File: src/rtl/reaction_pkg.sv
// reaction_pkg: shared state encoding, LFSR constants and BCD helpers for the
// reaction-timer controller.
package reaction_pkg;

    localparam int unsigned BCD_W = 4;

    localparam logic [15:0] LFSR_SEED = 16'hACE1;
    // Right-shift Fibonacci taps for x^16+x^14+x^13+x^11+1 (bit 0 shifts out).
    localparam logic [15:0] LFSR_TAPS = 16'h002D;

    typedef enum logic [2:0] {
        IDLE,
        ARM,
        WAIT_RAND,
        RUN,
        STOPPING,
        SHOW,
        CHEAT,
        TIMEOUT
    } state_t;

    function automatic logic bcd_less(input logic [3*BCD_W-1:0] a,
                                      input logic [3*BCD_W-1:0] b);
        if (a[3*BCD_W-1 -: BCD_W] != b[3*BCD_W-1 -: BCD_W])
            return a[3*BCD_W-1 -: BCD_W] < b[3*BCD_W-1 -: BCD_W];
        if (a[2*BCD_W-1 -: BCD_W] != b[2*BCD_W-1 -: BCD_W])
            return a[2*BCD_W-1 -: BCD_W] < b[2*BCD_W-1 -: BCD_W];
        return a[BCD_W-1:0] < b[BCD_W-1:0];
    endfunction

endpackage

File: src/rtl/reaction_lfsr.sv
// reaction_lfsr: free-running 16-bit LFSR; only the low 12 bits leave the
// module since that is all the delay generator consumes.
module reaction_lfsr
    import reaction_pkg::*;
(
    input  logic        clk,
    input  logic        clr,
    output logic [11:0] value
);

    logic [15:0] sr;

    always_ff @(posedge clk or posedge clr) begin
        if (clr)
            sr <= LFSR_SEED;
        else
            sr <= {^(sr & LFSR_TAPS), sr[15:1]};
    end

    assign value = sr[11:0];

endmodule

File: src/rtl/reaction_ctrl.sv
// reaction_ctrl: reaction-timer trial sequencer driving an external BCD
// stopwatch. Define REACTION_BEST_EN to keep a best-time register.
module reaction_ctrl
    import reaction_pkg::*;
#(
    parameter int unsigned TICK_DVSR     = 50000,
    parameter int unsigned DELAY_MIN_MS  = 2000,
    parameter logic [11:0] TIMEOUT_BCD   = 12'h999,
    parameter int unsigned STOP_WAIT_MAX = 15
) (
    input  logic               clk,
    input  logic               clr,
    input  logic               start_btn,
    input  logic               resp_btn,
    input  logic [BCD_W-1:0]   d2,
    input  logic [BCD_W-1:0]   d1,
    input  logic [BCD_W-1:0]   d0,
    input  logic               done_tick,
    output logic               sw_clr,
    output logic               sw_start,
    output logic               sw_stop,
    output logic               stim_led,
    output logic               cheat,
    output logic               timeout,
    output logic               result_valid,
    output logic [3*BCD_W-1:0] result,
    output logic [3*BCD_W-1:0] best,
    output logic               best_valid
);

    localparam int unsigned PW = (TICK_DVSR > 1) ? $clog2(TICK_DVSR) : 1;
    localparam int unsigned WW = $clog2(STOP_WAIT_MAX + 1);

    state_t             state, next;
    logic [11:0]        lfsr;
    logic [PW-1:0]      presc;
    logic [13:0]        delay;
    logic [WW-1:0]      wait_cnt;
    logic [3*BCD_W-1:0] digits;
    logic               sw_clr_nxt, sw_start_nxt, sw_stop_nxt, stim_nxt;
    logic               set_cheat, set_timeout, latch_res;

    assign digits = {d2, d1, d0};

    reaction_lfsr u_lfsr (
        .clk   (clk),
        .clr   (clr),
        .value (lfsr)
    );

    always_ff @(posedge clk or posedge clr) begin
        if (clr)
            state <= IDLE;
        else
            state <= next;
    end

    always_comb begin
        next         = state;
        sw_clr_nxt   = 1'b0;
        sw_start_nxt = 1'b0;
        sw_stop_nxt  = 1'b0;
        stim_nxt     = 1'b0;
        set_cheat    = 1'b0;
        set_timeout  = 1'b0;
        latch_res    = 1'b0;
        case (state)
            IDLE, SHOW, CHEAT, TIMEOUT:
                if (start_btn) next = ARM;
            ARM:
                next = WAIT_RAND;
            WAIT_RAND:
                if (resp_btn)          next = CHEAT;
                else if (delay == '0)  next = RUN;
            RUN:
                if (resp_btn)                   next = STOPPING;
                else if (digits == TIMEOUT_BCD) next = TIMEOUT;
            STOPPING:
                if (done_tick || wait_cnt == WW'(STOP_WAIT_MAX - 1)) next = SHOW;
            default:
                next = IDLE;
        endcase
        // Pulses and flags are registered, so they are decoded from the transition.
        sw_clr_nxt   = (next == ARM);
        sw_start_nxt = (state == WAIT_RAND) && (next == RUN);
        sw_stop_nxt  = (state == RUN) && (next != RUN);
        stim_nxt     = (next == RUN) || (next == STOPPING);
        set_cheat    = (state == WAIT_RAND) && (next == CHEAT);
        set_timeout  = (state == RUN) && (next == TIMEOUT);
        latch_res    = (state == STOPPING) && (next == SHOW);
    end

    always_ff @(posedge clk or posedge clr) begin
        if (clr) begin
            sw_clr       <= 1'b0;
            sw_start     <= 1'b0;
            sw_stop      <= 1'b0;
            stim_led     <= 1'b0;
            cheat        <= 1'b0;
            timeout      <= 1'b0;
            result_valid <= 1'b0;
            result       <= '0;
            presc        <= '0;
            delay        <= '0;
            wait_cnt     <= '0;
        end else begin
            sw_clr   <= sw_clr_nxt;
            sw_start <= sw_start_nxt;
            sw_stop  <= sw_stop_nxt;
            stim_led <= stim_nxt;
            wait_cnt <= (state == STOPPING) ? wait_cnt + 1'b1 : '0;

            if (state == ARM) begin
                presc <= '0;
                delay <= 14'(DELAY_MIN_MS) + {2'b00, lfsr};
            end else if (state == WAIT_RAND) begin
                if (presc == PW'(TICK_DVSR - 1)) begin
                    presc <= '0;
                    if (delay != '0) delay <= delay - 1'b1;
                end else begin
                    presc <= presc + 1'b1;
                end
            end

            if (sw_clr_nxt) begin
                cheat        <= 1'b0;
                timeout      <= 1'b0;
                result_valid <= 1'b0;
                result       <= '0;
            end
            if (set_cheat)   cheat   <= 1'b1;
            if (set_timeout) timeout <= 1'b1;
            if (latch_res) begin
                result       <= digits;
                result_valid <= 1'b1;
            end
        end
    end

`ifdef REACTION_BEST_EN
    always_ff @(posedge clk or posedge clr) begin
        if (clr) begin
            best       <= '0;
            best_valid <= 1'b0;
        end else if (latch_res && (!best_valid || bcd_less(digits, best))) begin
            best       <= digits;
            best_valid <= 1'b1;
        end
    end
`else
    assign best       = '0;
    assign best_valid = 1'b0;
`endif

endmodule

File: config.mk
export PLATFORM = asap7
export DESIGN_NAME = reaction_ctrl
export DESIGN_NICKNAME = d
export VERILOG_FILES = /design/src/rtl/reaction_pkg.sv /design/src/rtl/reaction_lfsr.sv /design/src/rtl/reaction_ctrl.sv
export SDC_FILE = /design/constraint.sdc
export NUM_CORES = 1
export LEC_CHECK = 0
export BUFFER_PORTS_ARGS = -buffer_cell BUFx2_ASAP7_75t_R
export CORE_MARGIN = 0.75
export CORE_UTILIZATION = 35
export CORNER = WC
export DETAILED_ROUTE_END_ITERATION = 7
export SETUP_SLACK_MARGIN = 50.0
export SLEW_MARGIN = 20
export SYNTH_ARGS = -nofsm -noshare
export SYNTH_HDL_FRONTEND = slang
export SYNTH_SLANG_ARGS = --single-unit
File: constraint.sdc
# times in ps, capacitances in fF
create_clock -name clk -period 593 [get_ports clk]
set_input_delay 29.65 -clock clk [delete_from_list [all_inputs] [get_ports clk]]
set_output_delay 29.65 -clock clk [all_outputs]
set_load 2 [all_outputs]
==> results of run 1 <==
[flip-flops by register name, summed over array words and instances (netlist names)]
signal	cells
presc	16
u_lfsr.sr	16
delay	14
result	12
wait_cnt	4
state	3
cheat	1
result_valid	1
stim_led	1
sw_clr	1
sw_start	1
sw_stop	1
timeout	1
[stage by stage]
step	instances	power (mW)	setup slack [ps]	cell area (µm²)
detailed placement	582	0.311	31.3	62.7
global route	631	0.409	48.9	66.9
finish	631	0.391	62.9	66.9
CTS	628	0.391	53.1	66.7
global placement	582	0.309	35.6	62.7
floorplan	485	0.292	50.0	59.7
[cell usage after synthesis]
| cell type | number | area share |
|---|---|---|
| OR5x1_ASAP7_75t_R | 2 | 0.0042 |
| AND5x1_ASAP7_75t_R | 2 | 0.0042 |
| OR2x6_ASAP7_75t_R | 1 | 0.0031 |
| INVx1_ASAP7_75t_R | 76 | 0.059 |
| XOR2x2_ASAP7_75t_R | 8 | 0.023 |
| NAND2x1_ASAP7_75t_R | 11 | 0.017 |
| BUFx2_ASAP7_75t_R | 41 | 0.053 |
| TIELOx1_ASAP7_75t_R | 1 | 0.00078 |
| AND4x1_ASAP7_75t_R | 8 | 0.015 |
| OR2x4_ASAP7_75t_R | 1 | 0.0021 |
| AO32x1_ASAP7_75t_R | 15 | 0.031 |
| OR5x2_ASAP7_75t_R | 3 | 0.0070 |
| TIEHIx1_ASAP7_75t_R | 1 | 0.00078 |
| BUFx6f_ASAP7_75t_R | 1 | 0.0026 |
| XNOR2x2_ASAP7_75t_R | 10 | 0.029 |
| OR4x2_ASAP7_75t_R | 1 | 0.0021 |
| AND2x2_ASAP7_75t_R | 21 | 0.033 |
| AO21x1_ASAP7_75t_R | 26 | 0.041 |
| AO21x2_ASAP7_75t_R | 1 | 0.0018 |
| OA21x2_ASAP7_75t_R | 13 | 0.024 |
| AO221x1_ASAP7_75t_R | 2 | 0.0052 |
| OR3x1_ASAP7_75t_R | 26 | 0.041 |
| AND3x1_ASAP7_75t_R | 20 | 0.031 |
| AOI21x1_ASAP7_75t_R | 3 | 0.0062 |
| NOR3x1_ASAP7_75t_R | 1 | 0.0029 |
| OR4x1_ASAP7_75t_R | 3 | 0.0055 |
| OA31x2_ASAP7_75t_R | 1 | 0.0039 |
| NOR2x1_ASAP7_75t_R | 10 | 0.016 |
| AOI211x1_ASAP7_75t_R | 2 | 0.0062 |
| OA211x2_ASAP7_75t_R | 6 | 0.012 |
| AO31x2_ASAP7_75t_R | 1 | 0.0042 |
| OAI22x1_ASAP7_75t_R | 3 | 0.0078 |
| NAND3x1_ASAP7_75t_R | 1 | 0.0029 |
| OAI21x1_ASAP7_75t_R | 8 | 0.017 |
| DFFASRHQNx1_ASAP7_75t_R | 72 | 0.49 |
[kinds of logic after synthesis]
family | after synthesis | share of synthesized area
buffers and inverters | 118 | 0.115
other | 2 | 0.00156
AO/OA/AOI/OAI | 81 | 0.160
flip-flops | 72 | 0.486
XOR/XNOR | 18 | 0.0515
AND/OR/NAND/NOR | 111 | 0.186
[power by group through the flow]
stage	combinational, mW	sequential [mW]	clock (mW)
after global routing	0.195	0.131	0.0828
after detailed placement	0.179	0.133	0
after floorplan	0.161	0.132	0
final	0.184	0.129	0.0777
after global placement	0.177	0.133	0
after CTS	0.182	0.130	0.0794
[final timing paths]
| check | startpoint | endpoint | slack [ps] |
|---|---|---|---|
| max | presc[0] | delay[7] | 63 |
| max in group asynchronous | clr | presc[8] | 386 |
| min in group asynchronous | clr | result[6] | 11 |
| min reg2reg | u_lfsr.sr[13] | u_lfsr.sr[12] | 61 |
| max reg2reg | presc[0] | delay[7] | 63 |
| min | resp_btn | cheat | 9 |
[area by class of cell]
cell class / instances / area, µm² / share of cell area
tap: 92 / 2.68 / 0.0401
timing repair buffer: 80 / 5.83 / 0.0871
clock inverter: 5 / 0.467 / 0.00697
tie: 85 / 3.72 / 0.0556
inverter: 76 / 3.35 / 0.0501
multi-input combinational: 210 / 22.3 / 0.333
sequential: 72 / 27.3 / 0.408
clock buffer: 11 / 1.30 / 0.0194
[critical path: stages (launching register included)]
cell and delay, ps:
DFFASRHQNx1_ASAP7_75t_R 97, OR4x2_ASAP7_75t_R 87, OR5x2_ASAP7_75t_R 96, OR4x2_ASAP7_75t_R 86, BUFx2_ASAP7_75t_R 42, OR3x1_ASAP7_75t_R 45
OA21x2_ASAP7_75t_R 29, NAND2x1_ASAP7_75t_R 18
[repair_timing]
item                                    4_1_cts  5_1_grt
endpoints found under the hold margin        54        0
setup buffers                                 4        3
pin swaps                                     1        2
endpoints found under the setup margin        5        8
resized for setup                             1        0
gates cloned                                  0        0
hold buffers                                 26        0
[per-layer routing]
layer,vias to the layer above,share of wire,GRT usage
M7,-,0,0
M6,0,0,0
M5,0,0.031,0.0228
M4,37,0.079,0.0247
M3,196,0.49,0.128
M2,2183,0.40,0.147
M1,1489,-,-
==> results.yml, run 1 <==
worst_hold_path:
  hp-class: "in2reg"
  holdPathStages: 4
power_and_ir_drop:
  cellPowerDensity_mw_per_mm2: 5850
  internal_power_mw: 0.231
  switching_share: 0.409
  irDropWorstVdd_mv: 1.74
  leakagePower_nw: 641
  p_seq_frac: 0.330
  p_comb_frac: 0.471
  part_of_the_total_power_dissipated_in_the_clock_network: 0.198
  power.net_switching_mw: 0.160
critical_path:
  worstSetupStartpointType: "flip-flop"
  crit_path_max_fanout: 7
  arrival_ps: 597
  timing_worst_setup_path_type: "reg2reg"
  rr_worst_depth: 7
  end_kind: "flip-flop"
  required_arrival_time_at_the_worst_endpoint_ps: 660
sta:
  timing.max_slew.rel_slack: 0.268
  final.period_utilization: 0.894
  setup_skew_after_layout_ps: 6.52
  rsz0062_at_grt: "true"
  slew_viol_final: 0
  total_neg_setup_slack_ps: 0
  max_freq_mhz: 1890
  timing.final.hold_violations: 0
  timing.hold.ws_ps: 8.86
  timing_worst_slew_pin_value_ps: 234
  setup_violations: 0
  post-route-min-period_ps: 530
floorplan:
  start_util: 0.357
  rows: 46
  floorplan.die.height_um: 14.2
  die_area_um2: 201
  ports_placed_on_the_boundary: 49
  fp.dieW_um: 14.2
  placeableCoreArea_um2: 157
yosys:
  syn_inst: 402
  syn_area_per_cell_um2: 0.140
  yosysSeqAreaShare: 0.486
  synth.lib_cells_used.distinct: 35
  synth.ff_latch_count: 72
  synth.cell_area_um2: 56.1
  synth_warnings: 1
detailed_routing:
  wire_length_reported_by_the_detailed_router_um: 1000
  wl_m2_um: 396
  detailedRoute.firstIterationViolations: 96
  drtPass1Iterations: 3
  post_drt_wl_per_cell_um: 1.59
  vias: 3905
  final_antenna_net_count: 0
  drcViolationCount: 0
  routed-wl-m4_um: 79
  drt-vias-per-instance: 6.19
  detailroute.wirelength.m3_um: 493
final_layout:
  layout.cells.most_common_list: "80 x BUFx2_ASAP7_75t_R, 75 x INVx1_ASAP7_75t_R, 72 x DFFASRHQNx1_ASAP7_75t_R, 72 x TIEHIx1_ASAP7_75t_R"
  layout.cells.most_common: "BUFx2_ASAP7_75t_R"
  post_layout_nets: 551
  fillers: 784
  syn2layout_area_growth_pct: 19.3
  drive_gt1_frac: 0.306
  n_antenna_cell: 0
  postLayoutCoreUtil: 0.426
flow_run:
  drv.max_cap_violation_count: 0
status:
  run_status: "finished, final reports clean"
placement:
  port_buffers: 35
  place_congestion: 0.552
  post_dp_hpwl_um: 723
cts:
  cts_tree: "done"
  clk_slew_on_worst_s_h_paths_ps: 35
  cts_max_path_buffers: 2
  ctsRootBufferMaster: "BUFx4_ASAP7_75t_R"
  cts_made_buffers: 9
  cts_sinks: 72
  h_tree_level_count: 3
  worstSkewPairLatency_ps: 95
global_routing:
  grt.overflow.total: 0
  pin_count_of_the_biggest_net_entering_global_routing: 50
  global_route_wire_length_before_repair_um: 1660
  first_global_vias: 3605
  globalRouteTotalUtil: 0.0657
(Power assumes the default switching activity.)
==> inputs of run 2 (changes only) <==
--- a/config.mk
+++ b/config.mk
@@ -5,7 +5,7 @@
 export SDC_FILE = /design/constraint.sdc
 export NUM_CORES = 1
 export LEC_CHECK = 0
-export BUFFER_PORTS_ARGS = -buffer_cell BUFx2_ASAP7_75t_R
+export BUFFER_PORTS_ARGS = -buffer_cell BUFx4_ASAP7_75t_R
 export CORE_MARGIN = 0.75
 export CORE_UTILIZATION = 35
 export CORNER = WC
==> run 2 against run 1 <==
  * Core utilization increased by 0.70 points
  * Final cell count fell by 0.95%
  * Fmax fell by 0.58%
  * Via count grew 0.69%
  * Die area stayed put
  * Clock skew increased by 0.11 ps
  * Sequential cell count stayed put
  * Sequential power is essentially flat
  * Cell area increased by 1.6%
  * Register-to-register slack worse by 3 ps
  * Power rose by 2.8%
  * Sequential share of layout area down 0.66 points
  * Largest power group unchanged
==> results.yml, run 2 (synthesis results as in run 1) <==
sta:
  rsz0062_at_grt: "false"
  timing.final.hold_violations: 0
  final.period_utilization: 0.899
  setup_skew_after_layout_ps: 6.63
  max_freq_mhz: 1880
  setup_violations: 0
  total_neg_setup_slack_ps: 0
  slew_viol_final: 0
  post-route-min-period_ps: 533
  timing_worst_slew_pin_value_ps: 218
  timing.max_slew.rel_slack: 0.318
cts:
  worstSkewPairLatency_ps: 93
  ctsRootBufferMaster: "BUFx4_ASAP7_75t_R"
  cts_made_buffers: 9
  cts_sinks: 72
  h_tree_level_count: 3
  clk_slew_on_worst_s_h_paths_ps: 33
  cts_max_path_buffers: 2
  cts_tree: "done"
detailed_routing:
  drtPass1Iterations: 3
  drt-vias-per-instance: 6.29
  final_antenna_net_count: 0
  drcViolationCount: 0
  post_drt_wl_per_cell_um: 1.60
  wire_length_reported_by_the_detailed_router_um: 999
  detailedRoute.firstIterationViolations: 80
  vias: 3932
final_layout:
  syn2layout_area_growth_pct: 21.2
  n_antenna_cell: 0
  post_layout_nets: 546
  drive_gt1_frac: 0.298
  layout.cells.most_common: "INVx1_ASAP7_75t_R"
  layout_top_registers: "presc: 16 flops, u_lfsr.sr: 16 flops, delay: 14 flops"
  layout.cells.most_common_list: "75 x INVx1_ASAP7_75t_R, 72 x DFFASRHQNx1_ASAP7_75t_R, 72 x TIEHIx1_ASAP7_75t_R, 44 x BUFx4_ASAP7_75t_R, 36 x BUFx2_ASAP7_75t_R"
  design_area_um2: 68.0
worst_hold_path:
  hp-class: "in2reg"
  hp-start: "d2[1]"
flow_run:
  drv.max_cap_violation_count: 0
global_routing:
  global_route_wire_length_before_repair_um: 1640
  grt.overflow.total: 0
  pin_count_of_the_biggest_net_entering_global_routing: 52
  first_global_vias: 3536
  globalRouteTotalUtil: 0.0650
power_and_ir_drop:
  power.net_switching_mw: 0.154
  cellPowerDensity_mw_per_mm2: 5920
  irDropWorstVdd_mv: 1.82
  leakagePower_nw: 690
  p_seq_frac: 0.319
  part_of_the_total_power_dissipated_in_the_clock_network: 0.198
  switching_share: 0.383
  post-layout-total-power_mw: 0.403
  internal_power_mw: 0.248
  p_comb_frac: 0.483
critical_path:
  required_arrival_time_at_the_worst_endpoint_ps: 678
  arrival_ps: 618
  crit_path_max_fanout: 6
  end_kind: "flip-flop"
  critical_path.reg2reg.startpoint: "presc[1]"
  worstSetupStartpointType: "flip-flop"
  timing_worst_setup_path_type: "reg2reg"
  crit_start: "presc[1]"
floorplan:
  die_area_um2: 201
  placeableCoreArea_um2: 157
  rows: 46
  start_util: 0.357
  floorplan.die.height_um: 14.2
  fp.dieW_um: 14.2
  ports_placed_on_the_boundary: 49
status:
  run_status: "finished, final reports clean"
placement:
  post_dp_hpwl_um: 721
  placedInstanceArea_um2: 63.8
  place_congestion: 0.549
  port_buffers: 35
[run 2: cell count changes in the layout (fill, tap and decap cells not counted), sizes merged]
cell	previous run	this run
BUF	91	89
INV	81	77
[run 2: metrics by stage]
| step | instances | util | setup WS [ps] | hold slack (ps) |
|---|---|---|---|---|
| after floorplan | 485 | - | 50.0 | 44.6 |
| after global placement | 583 | 0.407 | 32.8 | 69.9 |
| after detailed placement | 583 | 0.407 | 23.5 | 69.6 |
| after CTS | 614 | 0.426 | 48.8 | 3.12 |
| after global routing | 625 | 0.433 | 50.3 | 0.208 |
| final | 625 | 0.433 | 59.8 | 7.18 |
[run 2: final cells by class]
cell class                 instances  area, µm²
clock buffer                      14       1.75
clock inverter                     1     0.0875
fill                             802       88.9
inverter                          76       3.35
multi-input combinational        210       22.3
sequential                        72       27.3
tap                               92       2.68
tie                               85       3.72
timing repair buffer              75       6.85
[run 2: path summary, 6_finish.rpt]
| check | to | slack, ps | depth (start not counted) |
|---|---|---|---|
| setup / recovery | presc[13] | 60 | 6 |
| hold / removal | result[9] | 7 | 3 |
| setup reg to reg | presc[13] | 60 | 6 |
| hold reg to reg | u_lfsr.sr[11] | 63 | 1 |
| max in group asynchronous | presc[3] | 402 | 6 |
| min in group asynchronous | result[6] | 18 | 4 |
[run 2: layer usage]
metal	vias up	part of all wire	wire length, µm	global-route usage
M5	0	0.032	32	0.0239
M1	1478	-	-	-
M3	196	0.48	481	0.126
M6	0	0	0	0
M7	-	0	0	0
M4	32	0.082	82	0.0231
M2	2226	0.40	402	0.147
[run 2: worst max-delay path, stage by stage (launching register included)]
cell and delay, ps:
DFFASRHQNx1_ASAP7_75t_R 99, OR4x2_ASAP7_75t_R 88, OR5x2_ASAP7_75t_R 97, OR2x6_ASAP7_75t_R 51, OR5x1_ASAP7_75t_R 93, OA211x2_ASAP7_75t_R 58, AO21x2_ASAP7_75t_R 39
[run 2: power groups by stage]
stage / registers [mW] / logic (mW) / clock network [mW]
final: 0.128 / 0.194 / 0.0799
after detailed placement: 0.133 / 0.187 / 0
after global placement: 0.132 / 0.185 / 0
after global routing: 0.129 / 0.205 / 0.0858
after CTS: 0.130 / 0.189 / 0.0819
after floorplan: 0.132 / 0.161 / 0
[run 2: repair_timing]
item                                   4_1_cts  5_1_grt
endpoints found under the hold margin       13       20
setup buffers                                3        4
resized for setup                            1        0
pin swaps                                    1        3
cloned                                       0        0
setup endpoints to repair                    6       20
hold buffers                                13        5
